This run uses the IHP SG13G2 PDK with a modified .lib file. The gates' delay, capacitance and power values were changed, so the results differ from those of the original IHP SG13G2. The other PDK files (.lef, .gds, wire RC) are unchanged.

$ cat config.mk
export PLATFORM = ihp-sg13g2
export DESIGN_NAME = rect_motion_ctrl
export DESIGN_NICKNAME = d
export VERILOG_FILES = /design/src/rtl/rect_motion_ctrl.sv
export SDC_FILE = /design/constraint.sdc
export NUM_CORES = 1
export LEC_CHECK = 0
export BUFFER_PORTS_ARGS = -buffer_cell sg13g2_buf_2
export CAP_MARGIN = 25
export CORE_MARGIN = 20
export CORE_UTILIZATION = 35
export DETAILED_ROUTE_END_ITERATION = 16
export LIB_FILES = /design/modified/sg13g2_stdcell_typ_1p20V_25C.lib
export SETUP_SLACK_MARGIN = 0.15
export SLEW_MARGIN = 10
export SYNTH_ARGS = -nofsm -noshare
export SYNTH_HDL_FRONTEND = slang
export SYNTH_SLANG_ARGS = --single-unit
$ cat constraint.sdc
create_clock -name clk -period 3.8 [get_ports clk]
set_input_delay 0.57 -clock clk [delete_from_list [all_inputs] [get_ports clk]]
set_output_delay 0.57 -clock clk [all_outputs]
set_load 0.02 [all_outputs]
$ cat src/rtl/rect_motion_ctrl.sv
// Frame-synchronous position/colour controller for the bouncing-rectangle demo.
// Detects entry to vertical blanking and steps the rectangle, reflecting off the active-area edges.
module rect_motion_ctrl #(
  parameter int H_ACTIVE  = 640,
  parameter int V_ACTIVE  = 480,
  parameter int RECT_W    = 64,
  parameter int RECT_H    = 48,
  parameter int STEP_X    = 2,
  parameter int STEP_Y    = 2,
  parameter int FRAME_DIV = 1,
  parameter int INIT_X    = 100,
  parameter int INIT_Y    = 50
) (
  input  logic       clk,
  input  logic       rst,
  input  logic [9:0] vcount,
  input  logic       enable,
  output logic [9:0] rect_x,
  output logic [9:0] rect_y,
  output logic [2:0] color,
  output logic       frame_tick,
  output logic       bounce
);

  localparam int          CNT_W   = (FRAME_DIV > 1) ? $clog2(FRAME_DIV) : 1;
  localparam logic [CNT_W-1:0] CNT_MAX = CNT_W'(FRAME_DIV - 1);
  localparam logic [9:0]  V_BLANK = 10'(V_ACTIVE);
  localparam logic [10:0] MAX_X   = 11'(H_ACTIVE - RECT_W);
  localparam logic [10:0] MAX_Y   = 11'(V_ACTIVE - RECT_H);
  localparam logic [10:0] STEP_X_W = 11'(STEP_X);
  localparam logic [10:0] STEP_Y_W = 11'(STEP_Y);

  typedef enum logic [1:0] {WAIT, UPD_X, UPD_Y} state_t;

  typedef struct packed {
    logic [9:0] pos;
    logic       dir_neg;
    logic       hit;
  } axis_t;

  // One reflecting step along an axis; 11-bit compare so pos+step cannot wrap.
  function automatic axis_t step_axis(input logic [9:0] pos, input logic dir_neg,
                                      input logic [10:0] step, input logic [10:0] max_pos);
    axis_t      r;
    logic [10:0] sum;
    sum       = {1'b0, pos} + step;
    r.pos     = pos;
    r.dir_neg = dir_neg;
    r.hit     = 1'b0;
    if (!dir_neg) begin
      if (sum >= max_pos) begin
        r.pos = max_pos[9:0]; r.dir_neg = 1'b1; r.hit = 1'b1;
      end else begin
        r.pos = sum[9:0];
      end
    end else begin
      if ({1'b0, pos} <= step) begin
        r.pos = '0; r.dir_neg = 1'b0; r.hit = 1'b1;
      end else begin
        r.pos = pos - step[9:0];
      end
    end
    return r;
  endfunction

  state_t           state, state_nx;
  logic [9:0]       vcount_q;
  logic [CNT_W-1:0] frame_cnt;
  logic             dir_x_neg, dir_y_neg, hit_x;
  logic             div_hit;
  axis_t            ax, ay;
  logic [2:0]       color_inc, color_nx;

  assign ax        = step_axis(rect_x, dir_x_neg, STEP_X_W, MAX_X);
  assign ay        = step_axis(rect_y, dir_y_neg, STEP_Y_W, MAX_Y);
  assign color_inc = color + 3'd1;
  assign color_nx  = (color_inc == 3'd0) ? 3'd1 : color_inc;
  assign div_hit   = (state == WAIT) && frame_tick && enable;

  // NOTE: next-state gets its default before the case so no path leaves it unassigned (no latch).
  always_comb begin
    state_nx = state;
    case (state)
      WAIT:    if (div_hit && frame_cnt == CNT_MAX) state_nx = UPD_X;
      UPD_X:   state_nx = UPD_Y;
      UPD_Y:   state_nx = WAIT;
      default: state_nx = WAIT;
    endcase
  end

  // NOTE: all state uses non-blocking assignments so every register samples pre-edge values.
  always_ff @(posedge clk) begin
    if (rst) begin
      state      <= WAIT;
      vcount_q   <= V_BLANK;
      frame_tick <= 1'b0;
      frame_cnt  <= '0;
      rect_x     <= 10'(INIT_X);
      rect_y     <= 10'(INIT_Y);
      dir_x_neg  <= 1'b0;
      dir_y_neg  <= 1'b0;
      hit_x      <= 1'b0;
      color      <= 3'b001;
      bounce     <= 1'b0;
    end else begin
      state      <= state_nx;
      vcount_q   <= vcount;
      frame_tick <= (vcount == V_BLANK) && (vcount_q != V_BLANK);
      bounce     <= 1'b0;
      if (div_hit) frame_cnt <= (frame_cnt == CNT_MAX) ? '0 : frame_cnt + CNT_W'(1);
      case (state)
        WAIT: hit_x <= 1'b0;
        UPD_X: begin
          rect_x    <= ax.pos;
          dir_x_neg <= ax.dir_neg;
          hit_x     <= ax.hit;
        end
        UPD_Y: begin
          rect_y    <= ay.pos;
          dir_y_neg <= ay.dir_neg;
          // A corner hit still advances the colour only once.
          if (hit_x || ay.hit) begin
            color  <= color_nx;
            bounce <= 1'b1;
          end
        end
        default: hit_x <= 1'b0;
      endcase
    end
  end

endmodule

$ cat ihp-sg13g2_excerpts/config.mk
# From ihp-sg13g2/config.mk (excerpt)
# A value set with ?= is a default, which the design's own settings replace.
export DONT_USE_CELLS += \
sg13g2_lgcp_1 \
sg13g2_sighold \
sg13g2_slgcp_1 \
sg13g2_dfrbp_2
export CORE_MARGIN ?= 17.5
export PLACE_DENSITY ?= 0.65
export MIN_ROUTING_LAYER    ?= Metal2
export MAX_ROUTING_LAYER    ?= Metal5
$ cat ihp-sg13g2_excerpts/tech.lef
# From ihp-sg13g2/lef/sg13g2_tech.lef (excerpt)
LAYER Metal1
  TYPE ROUTING ;
  DIRECTION HORIZONTAL ;
  PITCH 0.42 ;
  WIDTH 0.16 ;
END Metal1
LAYER Metal2
  TYPE ROUTING ;
  DIRECTION VERTICAL ;
  PITCH 0.48 ;
  WIDTH 0.20 ;
END Metal2
LAYER Metal3
  TYPE ROUTING ;
  DIRECTION HORIZONTAL ;
  PITCH 0.42 ;
  WIDTH 0.20 ;
END Metal3
LAYER Metal4
  TYPE ROUTING ;
  DIRECTION VERTICAL ;
  PITCH 0.48 ;
  WIDTH 0.20 ;
END Metal4
LAYER Metal5
  TYPE ROUTING ;
  DIRECTION HORIZONTAL ;
  PITCH 0.42 ;
  WIDTH 0.20 ;
END Metal5
# From ihp-sg13g2/lef/sg13g2_stdcell.lef (excerpt)
SITE CoreSite
  CLASS CORE ;
  SIZE 0.48 BY 3.78 ;
END CoreSite
$ cat ihp-sg13g2_excerpts/setRC.tcl
# From ihp-sg13g2/setRC.tcl (excerpt)
# kohm/um and pF/um, for estimates until the routed wires are extracted.
set_layer_rc -layer Metal2 -resistance 2.53519E-03 -capacitance 1.69121E-04
set_layer_rc -layer Metal3 -resistance 1.54329E-03 -capacitance 1.82832E-04
set_layer_rc -layer Metal4 -resistance 6.31424E-04 -capacitance 1.66454E-04
set_layer_rc -layer Metal5 -resistance 6.84051E-04 -capacitance 8.57431E-05
set_wire_rc -signal -resistance 2.07259E-03 -capacitance 1.73072E-04
set_wire_rc -clock -resistance 2.48603E-03 -capacitance 1.44812E-04
$ cat ihp-sg13g2_excerpts/modified/cells.lib
/* modified .lib (not the original values) */
/* An excerpt, not the whole library; the values are the modified ones that the flow read. Cells:
   for some kinds of gate, the type with the most total area after synthesis (run 1). Some cells of
   the worst setup path after synthesis (run 1) are included. Delay tables are given for some arcs
   of that path, cut to the rows and columns near its slews and loads. Of an arc's conditions, only
   those that set its delay on the path are kept. Further tables are examples, with their first few
   index points only. Other cells, attributes and tables are omitted. */
/* /design/modified/sg13g2_stdcell_typ_1p20V_25C.lib (modified) */
library (sg13g2_stdcell_typ_1p20V_25C) {
  delay_model : table_lookup;
  capacitive_load_unit (1,pf);
  leakage_power_unit : "1pW";
  time_unit : "1ns";
  voltage_unit : "1V";
  nom_voltage : 1.2;
  power_lut_template (POWER_7x7ds1) {
    variable_1 : input_transition_time;
    variable_2 : total_output_net_capacitance;
  }
  lu_table_template (TIMING_DELAY_7x7ds1) {
    variable_1 : input_net_transition;
    variable_2 : total_output_net_capacitance;
  }
  power_lut_template (passive_POWER_7x1ds1) {
    variable_1 : input_transition_time;
  }
  cell (sg13g2_a21oi_1) {
    area : 9.072;
    cell_leakage_power : 65.2519;
    pin (Y) {
      direction : "output";
      function : "!((A1*A2)+B1)";
      internal_power () {
        related_pin : "B1";
        rise_power (POWER_7x7ds1) {
          index_1 ("0.0186, 0.0966");
          index_2 ("0.001, 0.0234, 0.039");
          values ( \
            "0.00189611, 0.00227442, 0.00223953", \
            "0.00184585, 0.00206401, 0.00210462" \
          );
        }
      }
    }
    pin (A1) {
      direction : "input";
      capacitance : 0.00280295;
    }
    pin (A2) {
      direction : "input";
      capacitance : 0.00283603;
    }
    pin (B1) {
      direction : "input";
      capacitance : 0.00267681;
    }
  }
  cell (sg13g2_a221oi_1) {
    area : 14.5152;
    pin (Y) {
      direction : "output";
      function : "!((A1*A2)+(B1*B2)+C1)";
      timing () {
        related_pin : "B2";
        timing_sense : negative_unate;
        timing_type : combinational;
        when : "(A1 * !A2 * B1 * !C1)";
        cell_rise (TIMING_DELAY_7x7ds1) {
          index_1 ("0.174, 0.3294");
          index_2 ("0.001, 0.0234, 0.039");
          values ( \
            "0.326002, 0.754186, 1.03933", \
            "0.393422, 0.861097, 1.15148" \
          );
        }
      }
    }
    pin (A1) {
      direction : "input";
      capacitance : 0.00275889;
    }
    pin (A2) {
      direction : "input";
      capacitance : 0.0027923;
    }
    pin (B1) {
      direction : "input";
      capacitance : 0.00271981;
    }
    pin (B2) {
      direction : "input";
      capacitance : 0.00280915;
    }
    pin (C1) {
      direction : "input";
      capacitance : 0.00265599;
    }
  }
  cell (sg13g2_and2_1) {
    area : 9.072;
    cell_leakage_power : 53.6679;
    pin (X) {
      direction : "output";
      function : "(A*B)";
    }
    pin (A) {
      direction : "input";
      capacitance : 0.00246628;
    }
    pin (B) {
      direction : "input";
      capacitance : 0.00246004;
    }
  }
  cell (sg13g2_and4_2) {
    area : 16.3296;
    pin (X) {
      direction : "output";
      function : "(A*B*C*D)";
      timing () {
        related_pin : "C";
        timing_sense : positive_unate;
        timing_type : combinational;
        cell_rise (TIMING_DELAY_7x7ds1) {
          index_1 ("0.0186, 0.0966");
          index_2 ("0.001, 0.0468");
          values ( \
            "0.249435, 0.399471", \
            "0.293517, 0.444659" \
          );
        }
      }
    }
    pin (A) {
      direction : "input";
      capacitance : 0.00230246;
    }
    pin (B) {
      direction : "input";
      capacitance : 0.0024178;
    }
    pin (C) {
      direction : "input";
      capacitance : 0.00241568;
    }
    pin (D) {
      direction : "input";
      capacitance : 0.00242219;
    }
  }
  cell (sg13g2_buf_1) {
    area : 7.2576;
    cell_leakage_power : 72.8092;
    pin (X) {
      direction : "output";
      function : "A";
    }
    pin (A) {
      direction : "input";
      capacitance : 0.00226339;
    }
  }
  cell (sg13g2_buf_8) {
    area : 23.5872;
    pin (X) {
      direction : "output";
      function : "A";
      timing () {
        related_pin : "A";
        timing_sense : positive_unate;
        timing_type : combinational;
        cell_rise (TIMING_DELAY_7x7ds1) {
          index_1 ("0.0966, 0.174, 0.3294");
          index_2 ("0.001, 0.1872");
          values ( \
            "0.136771, 0.244835", \
            "0.172683, 0.283614", \
            "0.224612, 0.342059" \
          );
        }
      }
    }
    pin (A) {
      direction : "input";
      capacitance : 0.00856578;
    }
  }
  cell (sg13g2_dfrbpq_1) {
    area : 48.9888;
    cell_leakage_power : 367.572;
    pin (Q) {
      direction : "output";
      function : "IQ";
      timing () {
        related_pin : "CLK";
        timing_sense : non_unate;
        timing_type : rising_edge;
        cell_rise (TIMING_DELAY_7x7ds1) {
          index_1 ("0.0186, 0.0966");
          index_2 ("0.0234, 0.039");
          values ( \
            "0.443112, 0.529744", \
            "0.519404, 0.606268" \
          );
        }
      }
    }
    pin (CLK) {
      direction : "input";
      capacitance : 0.00204956;
      internal_power () {
        rise_power (passive_POWER_7x1ds1) {
          index_1 ("0.0186, 0.0966");
          values ( \
            "0.00729089, 0.00703593" \
          );
        }
      }
    }
    pin (D) {
      direction : "input";
      capacitance : 0.00105052;
    }
    pin (RESET_B) {
      direction : "input";
      capacitance : 0.00376413;
    }
    ff (IQ,IQN) {
      clear : "RESET_B'";
      clocked_on : "CLK";
      next_state : "D";
    }
  }
  cell (sg13g2_inv_1) {
    area : 5.4432;
    cell_leakage_power : 43.4722;
    pin (Y) {
      direction : "output";
      function : "!(A)";
      timing () {
        related_pin : "A";
        timing_sense : negative_unate;
        timing_type : combinational;
        cell_rise (TIMING_DELAY_7x7ds1) {
          index_1 ("0.0186, 0.0966, 0.174");
          index_2 ("0.001, 0.0234");
          values ( \
            "0.0376334, 0.155361", \
            "0.0728951, 0.233104", \
            "0.0905105, 0.294685" \
          );
        }
      }
    }
    pin (A) {
      direction : "input";
      capacitance : 0.00226529;
    }
  }
  cell (sg13g2_mux2_1) {
    area : 18.144;
    cell_leakage_power : 103.462;
    pin (X) {
      direction : "output";
      function : "(!S*A0)+(S*A1)";
      timing () {
        related_pin : "A0";
        timing_sense : positive_unate;
        timing_type : combinational;
        cell_rise (TIMING_DELAY_7x7ds1) {
          index_1 ("0.0186, 0.0966, 0.174");
          index_2 ("0.001, 0.0234, 0.039");
          values ( \
            "0.109645, 0.207655, 0.269261", \
            "0.158932, 0.257404, 0.319144", \
            "0.192472, 0.292183, 0.354121" \
          );
        }
      }
    }
    pin (A0) {
      direction : "input";
      capacitance : 0.00216883;
    }
    pin (A1) {
      direction : "input";
      capacitance : 0.00225;
    }
    pin (S) {
      direction : "input";
      capacitance : 0.00393924;
    }
  }
  cell (sg13g2_nand2_1) {
    area : 7.2576;
    cell_leakage_power : 34.9356;
    pin (Y) {
      direction : "output";
      function : "!(A*B)";
      timing () {
        related_pin : "A";
        timing_sense : negative_unate;
        timing_type : combinational;
        cell_rise (TIMING_DELAY_7x7ds1) {
          index_1 ("0.0186, 0.0966");
          index_2 ("0.001, 0.0234, 0.039");
          values ( \
            "0.0295334, 0.112918, 0.169125", \
            "0.0568173, 0.168367, 0.226578" \
          );
        }
      }
    }
    pin (A) {
      direction : "input";
      capacitance : 0.0032611;
    }
    pin (B) {
      direction : "input";
      capacitance : 0.00336528;
    }
  }
  cell (sg13g2_nor3_1) {
    area : 9.072;
    cell_leakage_power : 61.8047;
    pin (Y) {
      direction : "output";
      function : "!(A+B+C)";
      timing () {
        related_pin : "A";
        timing_sense : negative_unate;
        timing_type : combinational;
        cell_rise (TIMING_DELAY_7x7ds1) {
          index_1 ("0.0186, 0.0966, 0.174");
          index_2 ("0.001, 0.0234");
          values ( \
            "0.109776, 0.394111", \
            "0.146346, 0.433267", \
            "0.168556, 0.464297" \
          );
        }
      }
    }
    pin (A) {
      direction : "input";
      capacitance : 0.0033723;
    }
    pin (B) {
      direction : "input";
      capacitance : 0.00338493;
    }
    pin (C) {
      direction : "input";
      capacitance : 0.00324661;
    }
  }
  cell (sg13g2_o21ai_1) {
    area : 9.072;
    cell_leakage_power : 54.4552;
    pin (Y) {
      direction : "output";
      function : "!((A1+A2)*B1)";
      timing () {
        related_pin : "B1";
        timing_sense : negative_unate;
        timing_type : combinational;
        when : "(!A1 * A2)";
        cell_fall (TIMING_DELAY_7x7ds1) {
          index_1 ("0.174, 0.3294");
          index_2 ("0.001, 0.0234");
          values ( \
            "0.119101, 0.379437", \
            "0.146074, 0.478848" \
          );
        }
      }
      internal_power () {
        related_pin : "B1";
        rise_power (POWER_7x7ds1) {
          index_1 ("0.0186, 0.0966");
          index_2 ("0.001, 0.0234, 0.039");
          values ( \
            "0.00160531, 0.00209212, 0.00208489", \
            "0.00145993, 0.00186839, 0.00190533" \
          );
        }
      }
    }
    pin (A1) {
      direction : "input";
      capacitance : 0.00293325;
    }
    pin (A2) {
      direction : "input";
      capacitance : 0.00290632;
    }
    pin (B1) {
      direction : "input";
      capacitance : 0.00279238;
    }
  }
  cell (sg13g2_or2_1) {
    area : 9.072;
    cell_leakage_power : 68.937;
    pin (X) {
      direction : "output";
      function : "(A+B)";
      timing () {
        related_pin : "A";
        timing_sense : positive_unate;
        timing_type : combinational;
        cell_rise (TIMING_DELAY_7x7ds1) {
          index_1 ("0.0186, 0.0966");
          index_2 ("0.001, 0.0234");
          values ( \
            "0.0822954, 0.178618", \
            "0.136554, 0.233641" \
          );
        }
      }
    }
    pin (A) {
      direction : "input";
      capacitance : 0.00185156;
    }
    pin (B) {
      direction : "input";
      capacitance : 0.00172284;
    }
  }
  cell (sg13g2_tiehi) {
    area : 7.2576;
    cell_leakage_power : 42.3883;
    pin (L_HI) {
      direction : "output";
      function : "1";
    }
  }
  cell (sg13g2_xnor2_1) {
    area : 14.5152;
    cell_leakage_power : 89.5928;
    pin (Y) {
      direction : "output";
      function : "!(A^B)";
      timing () {
        related_pin : "A";
        timing_sense : non_unate;
        timing_type : combinational;
        cell_rise (TIMING_DELAY_7x7ds1) {
          index_1 ("0.0186, 0.0966");
          index_2 ("0.001, 0.0234, 0.039");
          values ( \
            "0.0630995, 0.216241, 0.320563", \
            "0.0950478, 0.253556, 0.3583" \
          );
        }
      }
    }
    pin (A) {
      direction : "input";
      capacitance : 0.00573423;
    }
    pin (B) {
      direction : "input";
      capacitance : 0.00519008;
    }
  }
}
The following results are with the modified .lib, not the original.
Use of the excerpt's cells after synthesis (run 1).
Cells by type: dfrbpq_1 (count 38, total area 1861.6 sq um); o21ai_1 (count 29, total area 263.1 sq um); a21oi_1 (count 22, total area 199.6 sq um); nand2_1 (count 25, total area 181.4 sq um); nor3_1 (count 16, total area 145.2 sq um); mux2_1 (count 7, total area 127.0 sq um); a221oi_1 (count 7, total area 101.6 sq um); buf_1 (count 10, total area 72.6 sq um); buf_8 (count 3, total area 70.8 sq um); inv_1 (count 13, total area 70.8 sq um); or2_1 (count 7, total area 63.5 sq um); and2_1 (count 5, total area 45.4 sq um); and4_2 (count 1, total area 16.3 sq um); xnor2_1 (count 1, total area 14.5 sq um); tiehi (count 1, total area 7.3 sq um); other types (21) (count 106, total area 1122.9 sq um); all cells (count 291, total area 4363.4 sq um).

Worst setup path after synthesis (run 1), arc by arc. Ideal clock, no wire load.

Path kind: register to register. Launch clock arrival: 0.0000 ns.

Arc by arc: dfrbpq_1 (timing arc CLK to Q, edge in and out rise to rise, input transition 0.0000 ns, load capacitance 0.0287 pF, cell delay 0.4544 ns, arrival at the output 0.4544 ns); buf_8 (timing arc A to X, edge in and out rise to rise, input transition 0.2488 ns, load capacitance 0.0289 pF, cell delay 0.2148 ns, arrival at the output 0.6691 ns); and4_2 (timing arc C to X, edge in and out rise to rise, input transition 0.0559 ns, load capacitance 0.0151 pF, cell delay 0.3170 ns, arrival at the output 0.9861 ns); a21o_2 (timing arc A2 to X, edge in and out rise to rise, input transition 0.1063 ns, load capacitance 0.0152 pF, cell delay 0.3138 ns, arrival at the output 1.2999 ns); a21oi_2 (timing arc A2 to Y, edge in and out rise to fall, input transition 0.1024 ns, load capacitance 0.0088 pF, cell delay 0.1831 ns, arrival at the output 1.4830 ns); a221oi_1 (timing arc B2 to Y, edge in and out fall to rise, input transition 0.2177 ns, load capacitance 0.0029 pF, cell delay 0.3816 ns, arrival at the output 1.8647 ns); o21ai_1 (timing arc B1 to Y, edge in and out rise to fall, input transition 0.2546 ns, load capacitance 0.0011 pF, cell delay 0.1339 ns, arrival at the output 1.9985 ns).

Arrival: 1.9985 ns. Required time: 3.5012 ns. Path slack: 1.5027 ns.

The following results are with the modified .lib, not the original.
==> results of run 1 <==
==> stage by stage <==
stage	hold slack, ps	cell area [µm²]	utilization	power, µW	worst slack (ps)
final	444	5070	0.430	527	1320
after global placement	552	4930	0.418	383	1420
after CTS	430	5070	0.430	533	1350
after detailed placement	546	4930	0.418	383	1380
after floorplan	560	4640	-	375	1500
after global routing	416	5070	0.430	554	1160
==> power by group through the flow <==
stage / Sequential [µW] / Clock, µW / Combinational, µW
after global placement: 359 / 0 / 24.2
final: 353 / 149 / 24.8
after CTS: 353 / 156 / 24.4
after floorplan: 359 / 0 / 16.3
after global routing: 353 / 173 / 28.7
after detailed placement: 359 / 0 / 24.3
==> layer usage <==
metal	part of all wire	routed length (µm)
Metal3	0.43	3670
Metal5	0	0
Metal4	0.040	344
Metal2	0.53	4590
==> registers in the layout, summed over array words and instances (netlist names), 2 cells and up <==
name and cells:
color 3, rect_x 9, rect_y 9, state 2, vcount_q 10
==> worst paths after layout <==
| check | startpoint | endpoint | slack, ps |
|---|---|---|---|
| worst max register to register | rect_y[7] | rect_y[5] | 1320 |
| worst min register to register | frame_tick | state[0] | 560 |
| worst min-delay path | vcount[0] | frame_tick | 440 |
| worst max-delay path | rect_y[7] | rect_y[5] | 1320 |
==> layout make-up <==
type	count	area, µm²	share of cell area
timing repair buffer	61	506	0.0998
inverter	14	78.0	0.0154
clock buffer	11	145	0.0286
multi-input combinational	218	2190	0.432
sequential	38	1860	0.367
tie	40	290	0.0572
==> critical path, delay by kind of cell, from the launching register on <==
kind                   cells  cell delay [ps]
and+or+nand+nor            2              630
DFF                        1              390
AOI/OAI and AO/OA          3              760
buffers and inverters      2              470
==> synthesized netlist by cell type (all sizes together) (3+ instances only) <==
cell type	number
buf	19
nand3	11
nor4	14
dfrbpq	38
or3	5
a21o	6
mux2	7
nand4	7
a221oi	7
and2	5
or4	3
a21oi	26
inv	14
nor3	16
or2	7
a22oi	5
nor2b	15
nand2	25
nand2b	7
o21ai	29
nor2	18
==> logic make-up after synthesis <==
group                     after synthesis  share of synthesized area
muxes                                   7                     0.0291
and+or+nand+nor                       136                      0.293
DFF                                    38                      0.427
buffers and inverters                  33                     0.0682
AOI/OAI and AO/OA                      73                      0.173
xor gates and xnor gates                2                    0.00665
other                                   2                    0.00333
==> results.txt, run 1 <==
Post-route clock period utilization - 0.653
Most frequent cells in the layout - 38 x dfrbpq_1, 38 x tiehi, 35 x buf_2
Via count - 2292
DRC viols - 0
Die X - 152 µm
Clock Pin Slew Worst Setup and Hold Paths - 60 ps
Area growth syn-to-layout - 16.2%
WP data required - 3910 ps
Grt Metal2 use - 0.139
# nets final - 395
Crit path launch type - flop
Outcome - complete, no violations
Worst-Margin Slew - 392 ps
Worst hold path cell count - 2
Wire per inst - 22.5 µm
Routed Antenna Nets - 0
Synthesized flop and latch total - 38
First-pass GRT wire length - 13800 µm
Pin count of the biggest net entering global routing - 9
Power density cells - 104 mW/mm²
Sequential element share of the synthesized area - 0.427
RSZ-0062 raised after global routing - false
Filler cells - 771
Vias in the first global route - 2223
Hold Crit Class - in2reg
Detailed placement HPWL - 6680 µm
Switch share - 0.187
Average size of a mapped cell - 15.0 µm²
IO buf count - 35
CTS Buf Count - 9
Netlist cell types - 36
Yosys top cell by area - dfrbpq_1
Critical path type - reg2reg
Maximum buffer depth of the clock tree - 2
Tap cells - 0
Top cells by area, synth - dfrbpq_1 43%, o21ai_1 6.0%, a21oi_1 4.6%, nand2_1 4.2%, nor3_1 3.3%
CTS-repair resized insts - 0
Antenna Cells - 0
Final Wtd Congestion - 0.492
Worst Skew - 14.8 ps
Post-synth design cell area - 0.00436 mm²
Data arrival, critical path - 2590 ps
Slowest cell on crit path - dfrbpq_1
Final min period - 2480 ps
Post-CTS Setup Bufs - 0
Fin cells - 382
CTS tree - done
Worst-Skew Late Latency - 350 ps
Synth warn - 1
Sw power - 98.5 µW
Clk network pwr share - 0.282
Number of setup violations in the final report - 0
Top Usage Layer GRT - Metal2
Fmax - 403 MHz
Syn Inst Count - 291
TritonCTS Sinks - 38
Share of the synthesized area in the top cell type - 0.427
Most used DFF post-synth - dfrbpq_1
Initial Util - 0.370
Die ar. - 0.0230 mm²
Die Y - 152 µm
DR iter-0 viols - 177
Drt pass-1 iters - 4
Ratio of cells with drive above 1 in the final layout - 0.144
Slowest stage delay, CP - 390 ps
Reg2reg path depth - 7
Initial antenna violation count - 0
GR Metal4 Demand/Resource - 0
H-tree depth - 3
Global route overflow - 0
P_leak - 0.308 µW
Setup TNS - 0 ps
Clk root buf - buf_4
CP Capture Type - flop
Worst relative slew slack - 0.844
Row count - 28
Final Max Tran Viols - 0
Max-fanout violation count - 0
Critical path peak fanout - 7
Seq pwr share - 0.670
Internal power - 428 µW
Global routing usage on Metal3 - 0.0762
Logic pwr share - 0.047
Worst-path cell chain - buf_1 -> nor4_1 -> a21oi_2 -> buf_1 -> a21oi_1 -> a21oi_1 -> or3_1
Core area - 0.0118 mm²
Overall routing resource usage - 0.0519
Routed vias/inst - 6.00
Maximum vdd drop - 1370 µV
Max Cap Viol - 0
# IOs - 38
Final Hold Fails - 0
Inst Count DP - 371
DRT Wirelength - 8600 µm
Cts hold-fix bufs - 0
Note: power is estimated with default switching activity, not from simulation.
==> inputs of run 2 (changes only) <==
- clock period: 3.8 -> 2.5 ns (I/O delays scaled with it)
The following results are with the modified .lib, not the original.
==> results.txt, run 2 (synthesis results as in run 1) <==
Fin area - 0.00523 mm²
Global route overflow - 0
Crit path top cell by count - buf_1
# IOs - 38
CTS Buf Count - 9
Seq pwr share - 0.665
Sw power - 155 µW
Worst-Skew Late Latency - 350 ps
Vias in the first global route - 2286
Hold Crit Class - in2reg
Power density cells - 154 mW/mm²
Reg2reg path depth - 6
Initial Util - 0.370
Critical path peak fanout - 7
DR iter-0 viols - 121
WHS Endpoint - frame_tick
Worst relative slew slack - 0.859
RR Endpoint - rect_x[4]
# nets final - 410
Antenna Cells - 0
Maximum vdd drop - 5770 µV
Worst-Margin Slew - 353 ps
Area growth syn-to-layout - 19.8%
R2r setup slk - 240 ps
Overall routing resource usage - 0.0529
Logic pwr share - 0.050
DRT Wirelength - 8800 µm
Max Cap Viol - 0
Metal2 Routed Length - 4760 µm
Die Y - 152 µm
Pin count of the biggest net entering global routing - 9
Drt pass-1 iters - 4
Reg with most FFs - vcount_q
Biggest regs - vcount_q (10), rect_x (9), rect_y (9)
Final Hold Fails - 0
H-tree depth - 3
Clk root buf - buf_4
Ratio of cells with drive above 1 in the final layout - 0.164
DRC viols - 0
Final Wtd Congestion - 0.492
Clk network pwr share - 0.285
FF/Latch Area - 0.00186 mm²
Post-route clock period utilization - 0.903
Slowest stage delay, CP - 430 ps
Critical path type - reg2reg
Crit path launch type - flop
Core area - 0.0118 mm²
Die X - 152 µm
Multi-input gate area - 0.00222 mm²
Routed vias/inst - 5.97
Data arrival, critical path - 2300 ps
Fmax - 443 MHz
Initial antenna violation count - 0
Filler cells - 766
Placed cell areas - 0.00501 mm²
Final min period - 2260 ps
First-pass GRT wire length - 14100 µm
Switch share - 0.192
CP Capture Type - flop
Max reg flops - 10
Maximum buffer depth of the clock tree - 2
TritonCTS Sinks - 38
Slowest cell on crit path - a221oi_1
Outcome - complete, no violations
Most frequent cells in the layout - 38 x tiehi, 38 x buf_1, 38 x buf_2
RSZ-0062 raised after global routing - true
Die ar. - 0.0230 mm²
Worst-path cell chain - buf_1 -> buf_1 -> nor3_1 -> a21oi_1 -> a221oi_1 -> a21oi_2
P_leak - 0.302 µW
Metal4 wire len - 291 µm
Detailed placement HPWL - 6770 µm
CP Launch Point - rect_x[1]
Internal power - 650 µW
Tap cells - 0
Max-fanout violation count - 0
Worst hold path cell count - 2
Routed length on Metal3 - 3740 µm
CTS tree - done
Clock Pin Slew Worst Setup and Hold Paths - 60 ps
Top layer in use - Metal4
Number of setup violations in the final report - 0
Via count - 2369
Routed Antenna Nets - 0
CP bufs+invs - 2
CP top delay family - compound AO/OA/AOI/OAI gates
Min-Delay Startpoint - vcount[0]
Setup TNS - 0 ps
WP data required - 2550 ps
Worst Skew - 11.1 ps
Total power - 805 µW
Row count - 28
Wire per inst - 22.2 µm
RR Startpoint - rect_x[1]
Final Max Tran Viols - 0
IO buf count - 35
## run 2: cell count changes in the layout (fill, tap and decap cells not counted), sizes merged
cell / delta
buf: +15
## run 2: per-layer routing
layer	up-vias	track usage
Metal5	-	0
Metal4	0	0
Metal3	71	0.0783
Metal2	1059	0.141
Metal1	1239	-
## run 2: layout make-up
class / instances / share of cell area
clock buffers: 11 / 0.0278
inverters: 14 / 0.0149
repair buffers: 76 / 0.121
tie cells: 40 / 0.0555
multi-input cells: 218 / 0.424
flip-flops and latches: 38 / 0.356
## run 2: through the flow
step	worst slack (ps)	utilization	hold slack [ps]	std cells
CTS	154	0.437	208	392
global route	56.8	0.444	207	397
floorplan	203	-	486	329
global placement	219	0.425	545	381
finish	242	0.444	224	397
detailed placement	193	0.425	566	381
## run 2: timing repair
item / CTS / global route
resized for setup: 0 / 6
setup buffers: 0 / 5
endpoints found under the setup margin: 0 / 15
hold buffers: 0 / 0
endpoints found under the hold margin: 0 / 0
## run 2: how the worst max path moves through the flow
stage           endpoint  slack, ps  cells after the start
2_1_floorplan  rect_x[2]        200                      6
3_3_place_gp   rect_y[2]        220                      4
3_5_place_dp   rect_y[2]        190                      4
4_1_cts        rect_y[2]        150                      4
5_1_grt        rect_x[4]         60                      6
6_report       rect_x[4]        240                      6
## run 2: power groups by stage
stage                     logic [µW]  clock network, µW  registers (µW)
after CTS                       39.4                239             535
after floorplan                 24.8                  0             546
final                           40.0                230             536
after detailed placement        39.4                  0             544
after global placement          39.0                  0             544
after global routing            46.1                260             535
